## config.mk

```make
export PLATFORM = ihp-sg13g2
export DESIGN_NAME = spi_mcp3202_responder
export DESIGN_NICKNAME = d
export VERILOG_FILES = /design/src/rtl/spi_mcp3202_pkg.sv /design/src/rtl/spi_sync_edge.sv /design/src/rtl/spi_mcp3202_responder.sv
export SDC_FILE = /design/constraint.sdc
export NUM_CORES = 1
export LEC_CHECK = 0
export BUFFER_PORTS_ARGS = -buffer_cell sg13g2_buf_2
export CORE_ASPECT_RATIO = 0.8
export CORE_MARGIN = 20
export CORE_UTILIZATION = 50
export CTS_CLUSTER_SIZE = 8
export DETAILED_ROUTE_END_ITERATION = 10
export GPL_TIMING_DRIVEN = 0
export PLACE_DENSITY = 0.8
export SYNTH_ARGS = -nofsm -noshare
export SYNTH_HDL_FRONTEND = slang
export SYNTH_HIERARCHICAL = 1
export SYNTH_SLANG_ARGS = --single-unit
```

## constraint.sdc

```tcl
create_clock -name clk -period 2.39 [get_ports clk]
set_clock_uncertainty 0.05 [all_clocks]
set_input_delay 0.478 -clock clk [delete_from_list [all_inputs] [get_ports clk]]
set_output_delay 0.478 -clock clk [all_outputs]
set_load 0.05 [all_outputs]
```

## src/rtl/spi_mcp3202_pkg.sv

```systemverilog
// Shared types and constants for the MCP3202 SPI responder.
// Command bit positions index o_CFG, which is {SGL, ODD, MSBF}.
package spi_mcp3202_pkg;

  typedef enum logic [3:0] {
    IDLE,
    WAIT_START,
    GET_SGL,
    GET_ODD,
    GET_MSBF,
    NULL_BIT,
    SHIFT_MSB,
    SHIFT_LSB,
    HOLD
  } state_t;

  localparam int CFG_SGL  = 2;
  localparam int CFG_ODD  = 1;
  localparam int CFG_MSBF = 0;

  localparam logic NULL_BIT_VAL = 1'b0;

  // ODD alone picks the channel: CH1 for single-ended CH1 and for CH1-CH0 diff.
  function automatic logic use_ch1(input logic [2:0] cfg);
    return cfg[CFG_ODD];
  endfunction

endpackage

```

## src/rtl/spi_sync_edge.sv

```systemverilog
// Multi-stage synchronizer for one asynchronous SPI pin, with registered
// rise/fall strobes one clock after the synchronized level changes.
module spi_sync_edge #(
  parameter int   SYNC_STAGES = 2,
  parameter logic RESET_VAL   = 1'b0
) (
  input  logic clk,
  input  logic rst,
  input  logic din,
  output logic level,
  output logic rise,
  output logic fall
);

  logic [SYNC_STAGES-1:0] sync_q;
  logic                   prev_q;
  logic [SYNC_STAGES:0]   warm_q;

  // Edges stay masked until the chain has flushed its reset value, so a pin
  // already sitting opposite to RESET_VAL after reset is not seen as an edge.
  always_ff @(posedge clk) begin
    if (rst) begin
      sync_q <= {SYNC_STAGES{RESET_VAL}};
      prev_q <= RESET_VAL;
      warm_q <= '0;
      rise   <= 1'b0;
      fall   <= 1'b0;
    end else begin
      sync_q <= {sync_q[SYNC_STAGES-2:0], din};
      prev_q <= sync_q[SYNC_STAGES-1];
      warm_q <= {warm_q[SYNC_STAGES-1:0], 1'b1};
      rise   <= warm_q[SYNC_STAGES] &  sync_q[SYNC_STAGES-1] & ~prev_q;
      fall   <= warm_q[SYNC_STAGES] & ~sync_q[SYNC_STAGES-1] &  prev_q;
    end
  end

  assign level = sync_q[SYNC_STAGES-1];

endmodule

```

## src/rtl/spi_mcp3202_responder.sv

```systemverilog
// MCP3202-style SPI slave: decodes start/SGL/ODD/MSBF on SCK rises and shifts
// a null bit plus the latched sample out on SCK falls.
module spi_mcp3202_responder
  import spi_mcp3202_pkg::*;
#(
  parameter int DATA_WIDTH  = 12,
  parameter int SYNC_STAGES = 2
) (
  input  logic                  clk,
  input  logic                  rst,
  input  logic                  i_CS,
  input  logic                  i_SCK,
  input  logic                  i_MOSI,
  input  logic [DATA_WIDTH-1:0] i_CH0_DATA,
  input  logic [DATA_WIDTH-1:0] i_CH1_DATA,
  output logic                  o_MISO,
  output logic                  o_MISO_OE,
  output logic [2:0]            o_CFG,
  output logic                  o_CONV_DONE
);

  localparam int IDX_W = $clog2(DATA_WIDTH);
  localparam logic [IDX_W-1:0] IDX_LAST = IDX_W'(DATA_WIDTH - 1);

  logic cs_level_unused;
  logic cs_rise;
  logic cs_fall;
  logic sck_level_unused;
  logic sck_rise;
  logic sck_fall;
  logic mosi;
  logic mosi_rise_unused;
  logic mosi_fall_unused;

  state_t                state_q;
  logic [DATA_WIDTH-1:0] sample_q;
  logic [IDX_W-1:0]      idx_q;
  logic                  sgl_q;
  logic                  odd_q;

  spi_sync_edge #(
    .SYNC_STAGES (SYNC_STAGES),
    .RESET_VAL   (1'b1)
  ) u_sync_cs (
    .clk   (clk),
    .rst   (rst),
    .din   (i_CS),
    .level (cs_level_unused),
    .rise  (cs_rise),
    .fall  (cs_fall)
  );

  spi_sync_edge #(
    .SYNC_STAGES (SYNC_STAGES),
    .RESET_VAL   (1'b0)
  ) u_sync_sck (
    .clk   (clk),
    .rst   (rst),
    .din   (i_SCK),
    .level (sck_level_unused),
    .rise  (sck_rise),
    .fall  (sck_fall)
  );

  spi_sync_edge #(
    .SYNC_STAGES (SYNC_STAGES),
    .RESET_VAL   (1'b0)
  ) u_sync_mosi (
    .clk   (clk),
    .rst   (rst),
    .din   (i_MOSI),
    .level (mosi),
    .rise  (mosi_rise_unused),
    .fall  (mosi_fall_unused)
  );

  // CS rise overrides everything, including an SCK edge seen on the same clock.
  always_ff @(posedge clk) begin
    if (rst) begin
      state_q     <= IDLE;
      o_MISO      <= 1'b0;
      o_MISO_OE   <= 1'b0;
      o_CFG       <= 3'b000;
      o_CONV_DONE <= 1'b0;
      sample_q    <= '0;
      idx_q       <= '0;
      sgl_q       <= 1'b0;
      odd_q       <= 1'b0;
    end else begin
      o_CONV_DONE <= 1'b0;
      if (cs_rise) begin
        state_q   <= IDLE;
        o_MISO    <= 1'b0;
        o_MISO_OE <= 1'b0;
      end else begin
        case (state_q)
          IDLE: begin
            o_MISO    <= 1'b0;
            o_MISO_OE <= 1'b0;
            if (cs_fall) begin
              state_q   <= WAIT_START;
              o_MISO_OE <= 1'b1;
            end
          end
          WAIT_START: begin
            if (sck_rise && mosi) begin
              state_q <= GET_SGL;
            end
          end
          GET_SGL: begin
            if (sck_rise) begin
              sgl_q   <= mosi;
              state_q <= GET_ODD;
            end
          end
          GET_ODD: begin
            if (sck_rise) begin
              odd_q   <= mosi;
              state_q <= GET_MSBF;
            end
          end
          GET_MSBF: begin
            if (sck_rise) begin
              o_CFG    <= {sgl_q, odd_q, mosi};
              sample_q <= use_ch1({sgl_q, odd_q, mosi}) ? i_CH1_DATA : i_CH0_DATA;
              state_q  <= NULL_BIT;
            end
          end
          NULL_BIT: begin
            if (sck_fall) begin
              o_MISO  <= NULL_BIT_VAL;
              idx_q   <= IDX_LAST;
              state_q <= SHIFT_MSB;
            end
          end
          SHIFT_MSB: begin
            if (sck_fall) begin
              o_MISO <= sample_q[idx_q];
              if (idx_q == '0) begin
                if (o_CFG[CFG_MSBF]) begin
                  state_q     <= HOLD;
                  o_CONV_DONE <= 1'b1;
                end else begin
                  idx_q   <= IDX_W'(1);
                  state_q <= SHIFT_LSB;
                end
              end else begin
                idx_q <= idx_q - IDX_W'(1);
              end
            end
          end
          SHIFT_LSB: begin
            if (sck_fall) begin
              o_MISO <= sample_q[idx_q];
              if (idx_q == IDX_LAST) begin
                state_q     <= HOLD;
                o_CONV_DONE <= 1'b1;
              end else begin
                idx_q <= idx_q + IDX_W'(1);
              end
            end
          end
          HOLD: begin
            // The last data bit stays valid until the master's next fall.
            if (sck_fall) begin
              o_MISO <= 1'b0;
            end
          end
          default: begin
            state_q   <= IDLE;
            o_MISO    <= 1'b0;
            o_MISO_OE <= 1'b0;
          end
        endcase
      end
    end
  end

endmodule

```

# == Yosys cells after proc, flatten, opt, wreduce, memory -nomap -nowiden ==
# Cells that the tools add are included.
# totals
regBits,46
inputBits,29
output_inout_bits,6
word_cells,113
# classes
addsub,2
order_cmp,1
n_eq_ne,23
muxes,35
bitwise,15
n_reduce_logical,15
# ops
op,count
4-bit 2-to-1 mux,17
4-bit case mux with 9 select lines,1
2-bit by 1-bit inequality test with 1-bit output (second input constant),9
4-bit by 3-bit == test with 1-bit output (second input constant),4
12-bit 2-to-1 mux,1
4-bit case mux with 3 select lines,1
3-bit AND reduction,4
1-bit 2-to-1 mux,11
11-bit AND reduction,1
1-bit bitwise AND,8
4-bit by 2-bit == test with 1-bit output (second input constant),2
4-bit == test (second input constant),2
4-bit logical NOT,2
2-bit inequality test (second input constant),4
8-bit OR reduction,1
1-bit NOT,7
7-bit AND reduction,1
2-bit OR reduction,3
4-bit by 5-bit less-than comparator with 1-bit output (second input constant),1
4-bit by 1-bit adder with 4-bit output (second input constant),1
1-bit binary-select mux with 4-bit select,1
4-bit by 1-bit == test with 1-bit output (second input constant),1
1-bit case mux with 2 select lines,2
4-bit OR reduction,1
5 further kinds,5

# == Logic depth before layout (Yosys ltp) ==
# Gate-level depths: netlist of the first run.
# depth
ltp_word,4
depth_mapped,7
ltp_nobuf,6

# == Cells and area by module ==
# Netlist of the first run, hierarchy kept.
# modules_own_cells
mod,instances,cells_per_inst,area_each_um2,seq_area_each_um2
spi_mcp3202_responder,1,218,3313.0,1371.7
spi_sync_edge (u_sync_mosi ...),2,20,486.3,391.9
spi_sync_edge (u_sync_cs),1,20,489.9,391.9

# == Worst setup path before layout of the first run ==
# No wires, ideal clock.
# synth_timing
path_type,register -> register
startpoint,register idx_q[0]
endpoint,register state_q[3]
setup_time_ps,125
t_arrival_ps,951
t_required_ps,2215
path_slack_ps,1264
path_stages_with_launch,8
n_path_buf,1
period_less_slack_ps,1126
path_cell_list,dfrbpq_1 -> buf_16 -> inv_8 -> nor3_2 -> a221oi_1 -> nor4_2 -> nand3_1 -> a21oi_1
# synth_between
elab_chain_len,3
word_cells_on_any_way,5
classes_between,3 x eq/ne; 2 x reduce/logical
# synth_lines
element,line_no,source
"start, declared",spi_mcp3202_responder.sv:37,logic [IDX_W-1:0] idx_q;
"start signal, assigned",spi_mcp3202_responder.sv:148,idx_q <= idx_q - IDX_W'(1);
"start signal, assigned",spi_mcp3202_responder.sv:159,idx_q <= idx_q + IDX_W'(1);
4-bit == test or 4-bit logical NOT (tied branches),"spi_mcp3202_responder.sv:155, spi_mcp3202_responder.sv:139",
2-bit inequality test (no source line),n/a,
11-bit AND reduction (no source line) (*),n/a,
"end signal, assigned",spi_mcp3202_responder.sv:145,state_q <= SHIFT_LSB;
"end signal, assigned",spi_mcp3202_responder.sv:156,state_q <= HOLD;
"end signal, assigned",spi_mcp3202_responder.sv:170,state_q <= IDLE;
"end, declared",spi_mcp3202_responder.sv:35,state_t state_q;
# Every way passes the cells marked *; elsewhere a longest branch is shown, timed or not.
# A chain may end at the register's enable or synchronous reset.

# == Worst setup path in the final report of the first run ==
# layout_timing
startpoint,register idx_q[0]
endpoint,register state_q[0]
# The elaborated chain is that of the path after synthesis.

==> metrics.yaml, run 1 <==
max_stage_delay_ns: 0.32
p_sw_share_pct: 17.8
p_clk_share_pct: 19.6
routabilityCongestion: 0.512
period_needed_ns: 1.61
clock_sinks: 46
syn_inst: 263
fmax_ghz: 0.621
cts_buffers: 9
whs_ns: 0.200
cts.repair.resized: 0
critPathLaunchType: "flop"
r2r-start: "idx_q[0]"
crit_type: "flop to flop"
clk_pin_slew_ns: 0.05
netlist_area_mm2: 0.00441
power.switching_w: 0.000278
row_count: 21
syn_to_final_growth_pct: 19.9
cap_violations: 0
r2r_slack_ns: 0.78
endpoint: "state_q[0]"
drcViolationCount: 0
rsz0062_at_grt: "no"
cp_max_fo: 8
power_w: 0.00156
fin_ws_ns: 0.778
startpoint: "idx_q[0]"
status: "complete, no violations"
antenna_found_initial: 0
diodes: 0
cp.required_ns: 2.45
grt_pass1_vias: 2013
start_util_pct: 53.1
cts_hold_buf: 0
p_leak_nw: 211
clk_path_buf_depth: 2
slew_violations: 0
numPortBuffers: 34
hold_violations: 0
drt-total-wl_um: 7580
clk_latency_ns: 0.23
setup_tns_ns: 0
slowest_stage: "nor4_2"
p_per_area_mw_per_mm2: 295
h-tree-depth: 3
comb_power_share_pct: 12.0
post-place-ws_ns: 0.813
n_fill_cell: 439
grt_max_degree: 9
cts_setup_buffers: 0
seq_power_share_pct: 68.4
nets: 396
overflow: 0
cts_tree: "built"
hold_path.class: "flop to flop"
grt_use_total_pct: 6.00
taps: 0
path_cells: "buf_16 -> buf_1 -> inv_8 -> nor3_2 -> a221oi_1 -> nor4_2 -> nand3_1 -> a21oi_1"
core_mm2: 0.00831
worstHoldStart: "u_sync_sck/prev_q"
drtIter0Drc: 63
final_layout_size_suffix_gt1_share_pct: 16.1
fp.dieW_um: 145
rr_worst_depth: 8
syn_avg_cell_area_um2: 16.8
pin_count: 35
ir_drop_uv: 2640
via_per_inst: 5.31
drv_fanout: 0
dieArea_mm2: 0.0180
firstDrtPassIters: 4
crit_arrival_ns: 1.67
avgRoutedWirePerCell_um: 20.7
crit_path_end_kind: "flop"
ant_nets: 0
grt_pass1_wl_um: 12200
period_share_pct: 67.4
p_int_w: 0.00128
utilization_pct: 63.7
slew_headroom_pct: 83.1
r2r_end: "state_q[0]"
hpwl_um: 5970
die_y_um: 124
ctsRootBufferMaster: "buf_4"
tightest_slew_ns: 0.425
via_count: 1948
finalSetupViolations: 0
ys_warn_count: 6
worst max-delay path: cells and delay by family, from the launching register on:
kind / cells / cell delay [ns]
AND/OR/NAND/NOR: 3 / 0.59
flip-flops: 1 / 0.22
buffers and inverters: 3 / 0.41
AO/OA/AOI/OAI: 2 / 0.21
flip-flops by register name (all words and copies together) (netlist names), 2 cells and up:
name,flops
sample_q,12
idx_q,4
state_q,4
o_CFG,3
u_sync_cs/warm_q,3
u_sync_sck/warm_q,3
u_sync_cs/sync_q,2
u_sync_mosi/sync_q,2
u_sync_sck/sync_q,2
layout by cell type, fill, tap and decap left out, types with 4 or more instances in the layout:
| cell | count |
|---|---|
| buf_2 | 37 |
| or2_1 | 4 |
| dfrbpq_1 | 46 |
| a21oi_1 | 38 |
| o21ai_1 | 7 |
| nand2b_1 | 13 |
| nor2_1 | 32 |
| inv_1 | 9 |
| buf_4 | 9 |
| nor3_1 | 10 |
| mux2_1 | 4 |
| nand3_1 | 5 |
| nand2_1 | 10 |
| tiehi | 46 |
| nor2b_1 | 30 |
| buf_1 | 27 |
| nor4_1 | 4 |
final cells by class:
class	instances	area (µm²)	area share, %
flip-flops and latches	46	2250	42.6
repair buffers	51	432	8.16
multi-input cells	188	1870	35.3
plain buffers	15	191	3.60
inverters	10	70.8	1.34
tie cells	46	334	6.31
clock buffers	9	131	2.47
clock inverters	2	10.9	0.206
layer usage:
metal | vias to the layer above | global-route usage, % | routed length (µm)
Metal5 | - | 0 | 0
Metal4 | 0 | 0 | 160
Metal3 | 39 | 9.85 | 3360
Metal2 | 820 | 14.7 | 4060
Metal1 | 1089 | - | -
worst min-delay path by stage:
stage                      endpoint  slack (ns)  cells after the start
floorplan            u_sync_cs/fall        0.18                      1
global placement     u_sync_cs/rise        0.19                      1
detailed placement   u_sync_cs/rise        0.19                      1
CTS                  u_sync_cs/rise        0.20                      1
global route        u_sync_sck/fall        0.21                      1
finish              u_sync_sck/rise        0.20                      1
power by group through the flow:
stage	Clock, W	Combinational (W)	Sequential (W)
global route	0.000346	0.000204	0.00106
detailed placement	0	0.000183	0.00108
global placement	0	0.000168	0.00108
CTS	0.000317	0.000184	0.00106
finish	0.000305	0.000187	0.00107
floorplan	0	0.000133	0.00108
stage by stage:
stage	cells	cell area [µm²]
floorplan	305	4720
global placement	339	5030
detailed placement	356	5150
CTS	367	5290
global route	367	5290
finish	367	5290
Power figures use the tool's default switching activity.
==> run 2, diff against run 1 <==
==> constraint.sdc (replaced) <==
create_clock -name clk -period 1.6 [get_ports clk]
set_clock_uncertainty 0.05 [all_clocks]
set_input_delay 0.32 -clock clk [delete_from_list [all_inputs] [get_ports clk]]
set_output_delay 0.32 -clock clk [all_outputs]
set_load 0.05 [all_outputs]
==> run 2 against run 1 <==
Against the previous run: via count is 0.41% lower; global-route usage stayed put; clock power is 49% higher; die area stayed put; hold slack worse by 0.032 ns; highest routed layer unchanged.
==> metrics.yaml, run 2 (synthesized netlist as in run 1, its figures left out) <==
wl_metal4_um: 136
critPathLaunchType: "flop"
use_metal3_pct: 9.85
cap_violations: 0
crit_family: "buffers and inverters"
top_regs: "sample_q (12), idx_q (4), state_q (4)"
antenna_found_initial: 0
period_needed_ns: 1.49
grt.busiest_layer: "Metal2"
cp.required_ns: 1.65
diodes: 0
whs_ns: 0.169
placed_area_mm2: 0.00515
slowest_stage: "buf_1"
firstDrtPassIters: 4
power_w: 0.00234
metal3WireLength_um: 3360
post-place-ws_ns: 0.0234
grt_pass1_vias: 2013
mostFrequentLayoutCells: "46 x dfrbpq_1, 46 x tiehi, 41 x buf_2, 38 x a21oi_1, 32 x nor2_1"
ctsRootBufferMaster: "buf_4"
p_leak_nw: 210
nets: 398
taps: 0
numPortBuffers: 34
hold_path.class: "primary input to flop"
cts_buffers: 9
path_cells: "buf_16 -> buf_1 -> inv_8 -> nor3_2 -> a221oi_1 -> nor4_2 -> buf_2 -> nand3_1 -> a21oi_1"
p_per_area_mw_per_mm2: 441
crit_path_end_kind: "flop"
h-tree-depth: 3
overflow: 0
metal2Wirelength_um: 4110
row_count: 21
seqCellArea_mm2: 0.00225
grtUsagemetal2_pct: 14.7
via_per_inst: 5.26
path_buf_inv: 4
grt_use_total_pct: 6.00
worstHoldStart: "rst"
fin_area_mm2: 0.00531
startpoint: "idx_q[0]"
largest-register: "sample_q"
grt_pass1_wl_um: 12200
ant_nets: 0
fmax_ghz: 0.672
cts_tree: "built"
clock_sinks: 46
status: "complete, no violations"
n_fill_cell: 438
syn_to_final_growth_pct: 20.4
via_count: 1940
core_mm2: 0.00831
pin_count: 35
drtIter0Drc: 48
routabilityCongestion: 0.512
setup_tns_ns: 0
clk_path_buf_depth: 2
hold_violations: 0
drt-total-wl_um: 7610
ir_drop_uv: 3930
start_util_pct: 53.1
die_y_um: 124
multi_input_area_mm2: 0.00187
final_layout_size_suffix_gt1_share_pct: 17.1
fp.dieW_um: 145
grt_max_degree: 9
cp_max_fo: 8
drcViolationCount: 0
grt_use_metal4_pct: 0
r2r-start: "idx_q[0]"
avgRoutedWirePerCell_um: 20.6
crit_arrival_ns: 1.54
crit_type: "flop to flop"
dieArea_mm2: 0.0180
largest_register_ffs: 12
clk_pin_slew_ns: 0.05
max_stage_delay_ns: 0.26
cts_hold_buf: 0
tightest_slew_ns: 0.431
drv_fanout: 0
rsz0062_at_grt: "no"
hpwl_um: 5970
r2r_slack_ns: 0.11
finalSetupViolations: 0
clk_latency_ns: 0.23
fin_ws_ns: 0.112
period_share_pct: 93.0
slew_violations: 0
slew_headroom_pct: 82.8
-- run 2: cell count changes in the layout (fill, tap and decap cells not counted) --
cell	before	now
buf_2	37	41
buf_1	27	25
-- run 2: metrics by stage --
step | cells | util, %
after floorplan | 305 | -
after CTS | 367 | 63.7
final | 369 | 64.0
after global routing | 369 | 64.0
after global placement | 339 | 60.5
after detailed placement | 356 | 62.0
-- run 2: what timing repair did --
action	4_1_cts	5_1_grt
setup buffers	0	2
endpoints found under the hold margin	0	0
endpoints found under the setup margin	0	12
resized for setup	0	3
-- run 2: layout make-up --
| class | count | area share [%] |
|---|---|---|
| Tie cell | 46 | 6.28 |
| Multi-Input combinational cell | 188 | 35.2 |
| Inverter | 10 | 1.33 |
| Clock buffer | 9 | 2.46 |
| Timing Repair Buffer | 53 | 8.54 |
| Sequential cell | 46 | 42.4 |
| Buffer | 15 | 3.59 |
| Clock inverter | 2 | 0.205 |
-- run 2: report_power, final --
part | internal (W) | switching, W
Combinational | 0.000139 | 0.000158
Sequential | 0.00158 | 0.0000153
Clock | 0.000210 | 0.000245
Total | 0.00193 | 0.000418
-- run 2: metal layers --
layer   share of wire (%)  vias to the layer above
Metal5                  0                        -
Metal4                1.8                        0
Metal3                 44                       34
Metal2                 54                      814
Metal1                  -                     1092
-- run 2: path summary, 6_finish.rpt --
check        cells after the start                  end
max                              9           state_q[3]
min                              2  u_sync_cs/warm_q[2]
max reg2reg                      9           state_q[3]
min reg2reg                      1      u_sync_sck/rise
==> run 3, diff against run 2 <==
--- a/config.mk
+++ b/config.mk
@@ -8,11 +8,11 @@
 export BUFFER_PORTS_ARGS = -buffer_cell sg13g2_buf_2
 export CORE_ASPECT_RATIO = 0.8
 export CORE_MARGIN = 20
-export CORE_UTILIZATION = 50
+export CORE_UTILIZATION = 58
 export CTS_CLUSTER_SIZE = 8
 export DETAILED_ROUTE_END_ITERATION = 10
 export GPL_TIMING_DRIVEN = 0
-export PLACE_DENSITY = 0.8
+export PLACE_DENSITY = 0.9
 export SYNTH_ARGS = -nofsm -noshare
 export SYNTH_HDL_FRONTEND = slang
 export SYNTH_HIERARCHICAL = 1
==> run 3 against run 2 <==
Against the previous run: register-to-register slack is essentially flat; non-clock buffer count unchanged; flip-flop and latch count unchanged; worst setup slack better by 0.00097 ns; critical path depth unchanged; core utilization grew 12 points; hold slack improved by 0.016 ns; global-route usage is 0.93 points higher; highest routed layer unchanged.
==> metrics.yaml, run 3 (synthesized netlist as in run 1, its figures left out) <==
cts_buffers: 9
tightest_slew_ns: 0.480
p_leak_nw: 131
grt_pass1_wl_um: 12800
hold_path.class: "primary input to flop"
pin_count: 35
ant_nets: 0
grt_use_total_pct: 6.94
slew_headroom_pct: 80.9
dieArea_mm2: 0.0162
fp.dieW_um: 138
nets: 398
post-place-ws_ns: 0.0255
drtIter0Drc: 147
multi_input_area_mm2: 0.00187
taps: 0
path_buf_inv: 4
p_per_area_mw_per_mm2: 441
via_count: 2041
crit_family: "buffers and inverters"
startpoint: "idx_q[0]"
period_share_pct: 92.9
ctsRootBufferMaster: "buf_4"
fin_ws_ns: 0.113
status: "complete, no violations"
period_needed_ns: 1.49
hold_violations: 0
hpwl_um: 6160
cts_tree: "built"
wl_metal4_um: 331
clock_sinks: 46
slew_violations: 0
antenna_found_initial: 0
row_count: 19
firstDrtPassIters: 4
crit_arrival_ns: 1.54
drt-total-wl_um: 7850
routabilityCongestion: 0.498
core_mm2: 0.00696
grt_max_degree: 9
slowest_stage: "buf_1"
seqCellArea_mm2: 0.00225
cts_hold_buf: 0
die_y_um: 118
top_regs: "sample_q (12), idx_q (4), state_q (4)"
critPathLaunchType: "flop"
crit_path_end_kind: "flop"
ir_drop_uv: 3650
mostFrequentLayoutCells: "46 x dfrbpq_1, 46 x tiehi, 40 x buf_2, 38 x a21oi_1, 32 x nor2_1"
cap_violations: 0
clk_latency_ns: 0.23
metal3WireLength_um: 3330
path_cells: "buf_16 -> buf_1 -> inv_8 -> nor3_2 -> a221oi_1 -> nor4_2 -> buf_2 -> nand3_1 -> a21oi_1"
rsz0062_at_grt: "no"
clk_pin_slew_ns: 0.04
overflow: 0
diodes: 0
clk_path_buf_depth: 2
final_layout_size_suffix_gt1_share_pct: 16.8
cp.required_ns: 1.65
r2r-start: "idx_q[0]"
metal2Wirelength_um: 4190
cp_max_fo: 8
grt_pass1_vias: 2083
crit_type: "flop to flop"
start_util_pct: 63.4
n_fill_cell: 310
drcViolationCount: 0
finalSetupViolations: 0
h-tree-depth: 3
largest-register: "sample_q"
max_stage_delay_ns: 0.27
fmax_ghz: 0.673
via_per_inst: 5.53
avgRoutedWirePerCell_um: 21.3
largest_register_ffs: 12
whs_ns: 0.185
drv_fanout: 0
numPortBuffers: 34
syn_to_final_growth_pct: 20.4
worstHoldStart: "rst"
setup_tns_ns: 0
[run 3: changes by cell type in the layout (fill, tap and decap cells not counted)]
cell and delta:
buf_1 +1, buf_2 -1
[run 3: final cells by class]
cell class / count / area share [%]
flip-flops and latches: 46 / 42.4
multi-input cells: 188 / 35.2
repair buffers: 53 / 8.51
tie cells: 46 / 6.29
plain buffers: 15 / 3.59
clock buffers: 9 / 2.46
inverters: 10 / 1.33
clock inverters: 2 / 0.205
[run 3: final timing paths]
check	to	slack [ns]	depth (start not counted)
max	state_q[3]	0.11	9
min	u_sync_sck/prev_q	0.18	2
max reg2reg	state_q[3]	0.11	9
min reg2reg	u_sync_cs/rise	0.20	1
[run 3: metrics by stage]
| step | total power [W] | cells | utilization, % | cell area (µm²) |
|---|---|---|---|---|
| finish | 0.00234 | 369 | 76.3 | 5310 |
| global route | 0.00242 | 369 | 76.3 | 5310 |
| CTS | 0.00233 | 367 | 76.0 | 5290 |
| detailed placement | 0.00188 | 356 | 73.9 | 5150 |
| global placement | 0.00186 | 339 | 72.2 | 5030 |
| floorplan | 0.00181 | 305 | - | 4720 |
[run 3: routing by layer]
metal   vias up  global-route usage (%)  share of wire, %
Metal1     1097                       -                 -
Metal2      884                    17.8                53
Metal3       60                    10.7                42
Metal4        0                   0.174               4.2
Metal5        -                       0                 0
[run 3: where the power goes]
| part | total [W] | switching, W | internal (W) |
|---|---|---|---|
| logic | 0.000294 | 0.000155 | 0.000139 |
| registers | 0.00159 | 0.0000162 | 0.00158 |
| clock network | 0.000453 | 0.000243 | 0.000210 |
| total | 0.00234 | 0.000414 | 0.00193 |
[run 3: repair_timing]
item | CTS | global route
setup buffers | 0 | 2
resized for setup | 0 | 2
setup endpoints to repair | 0 | 14
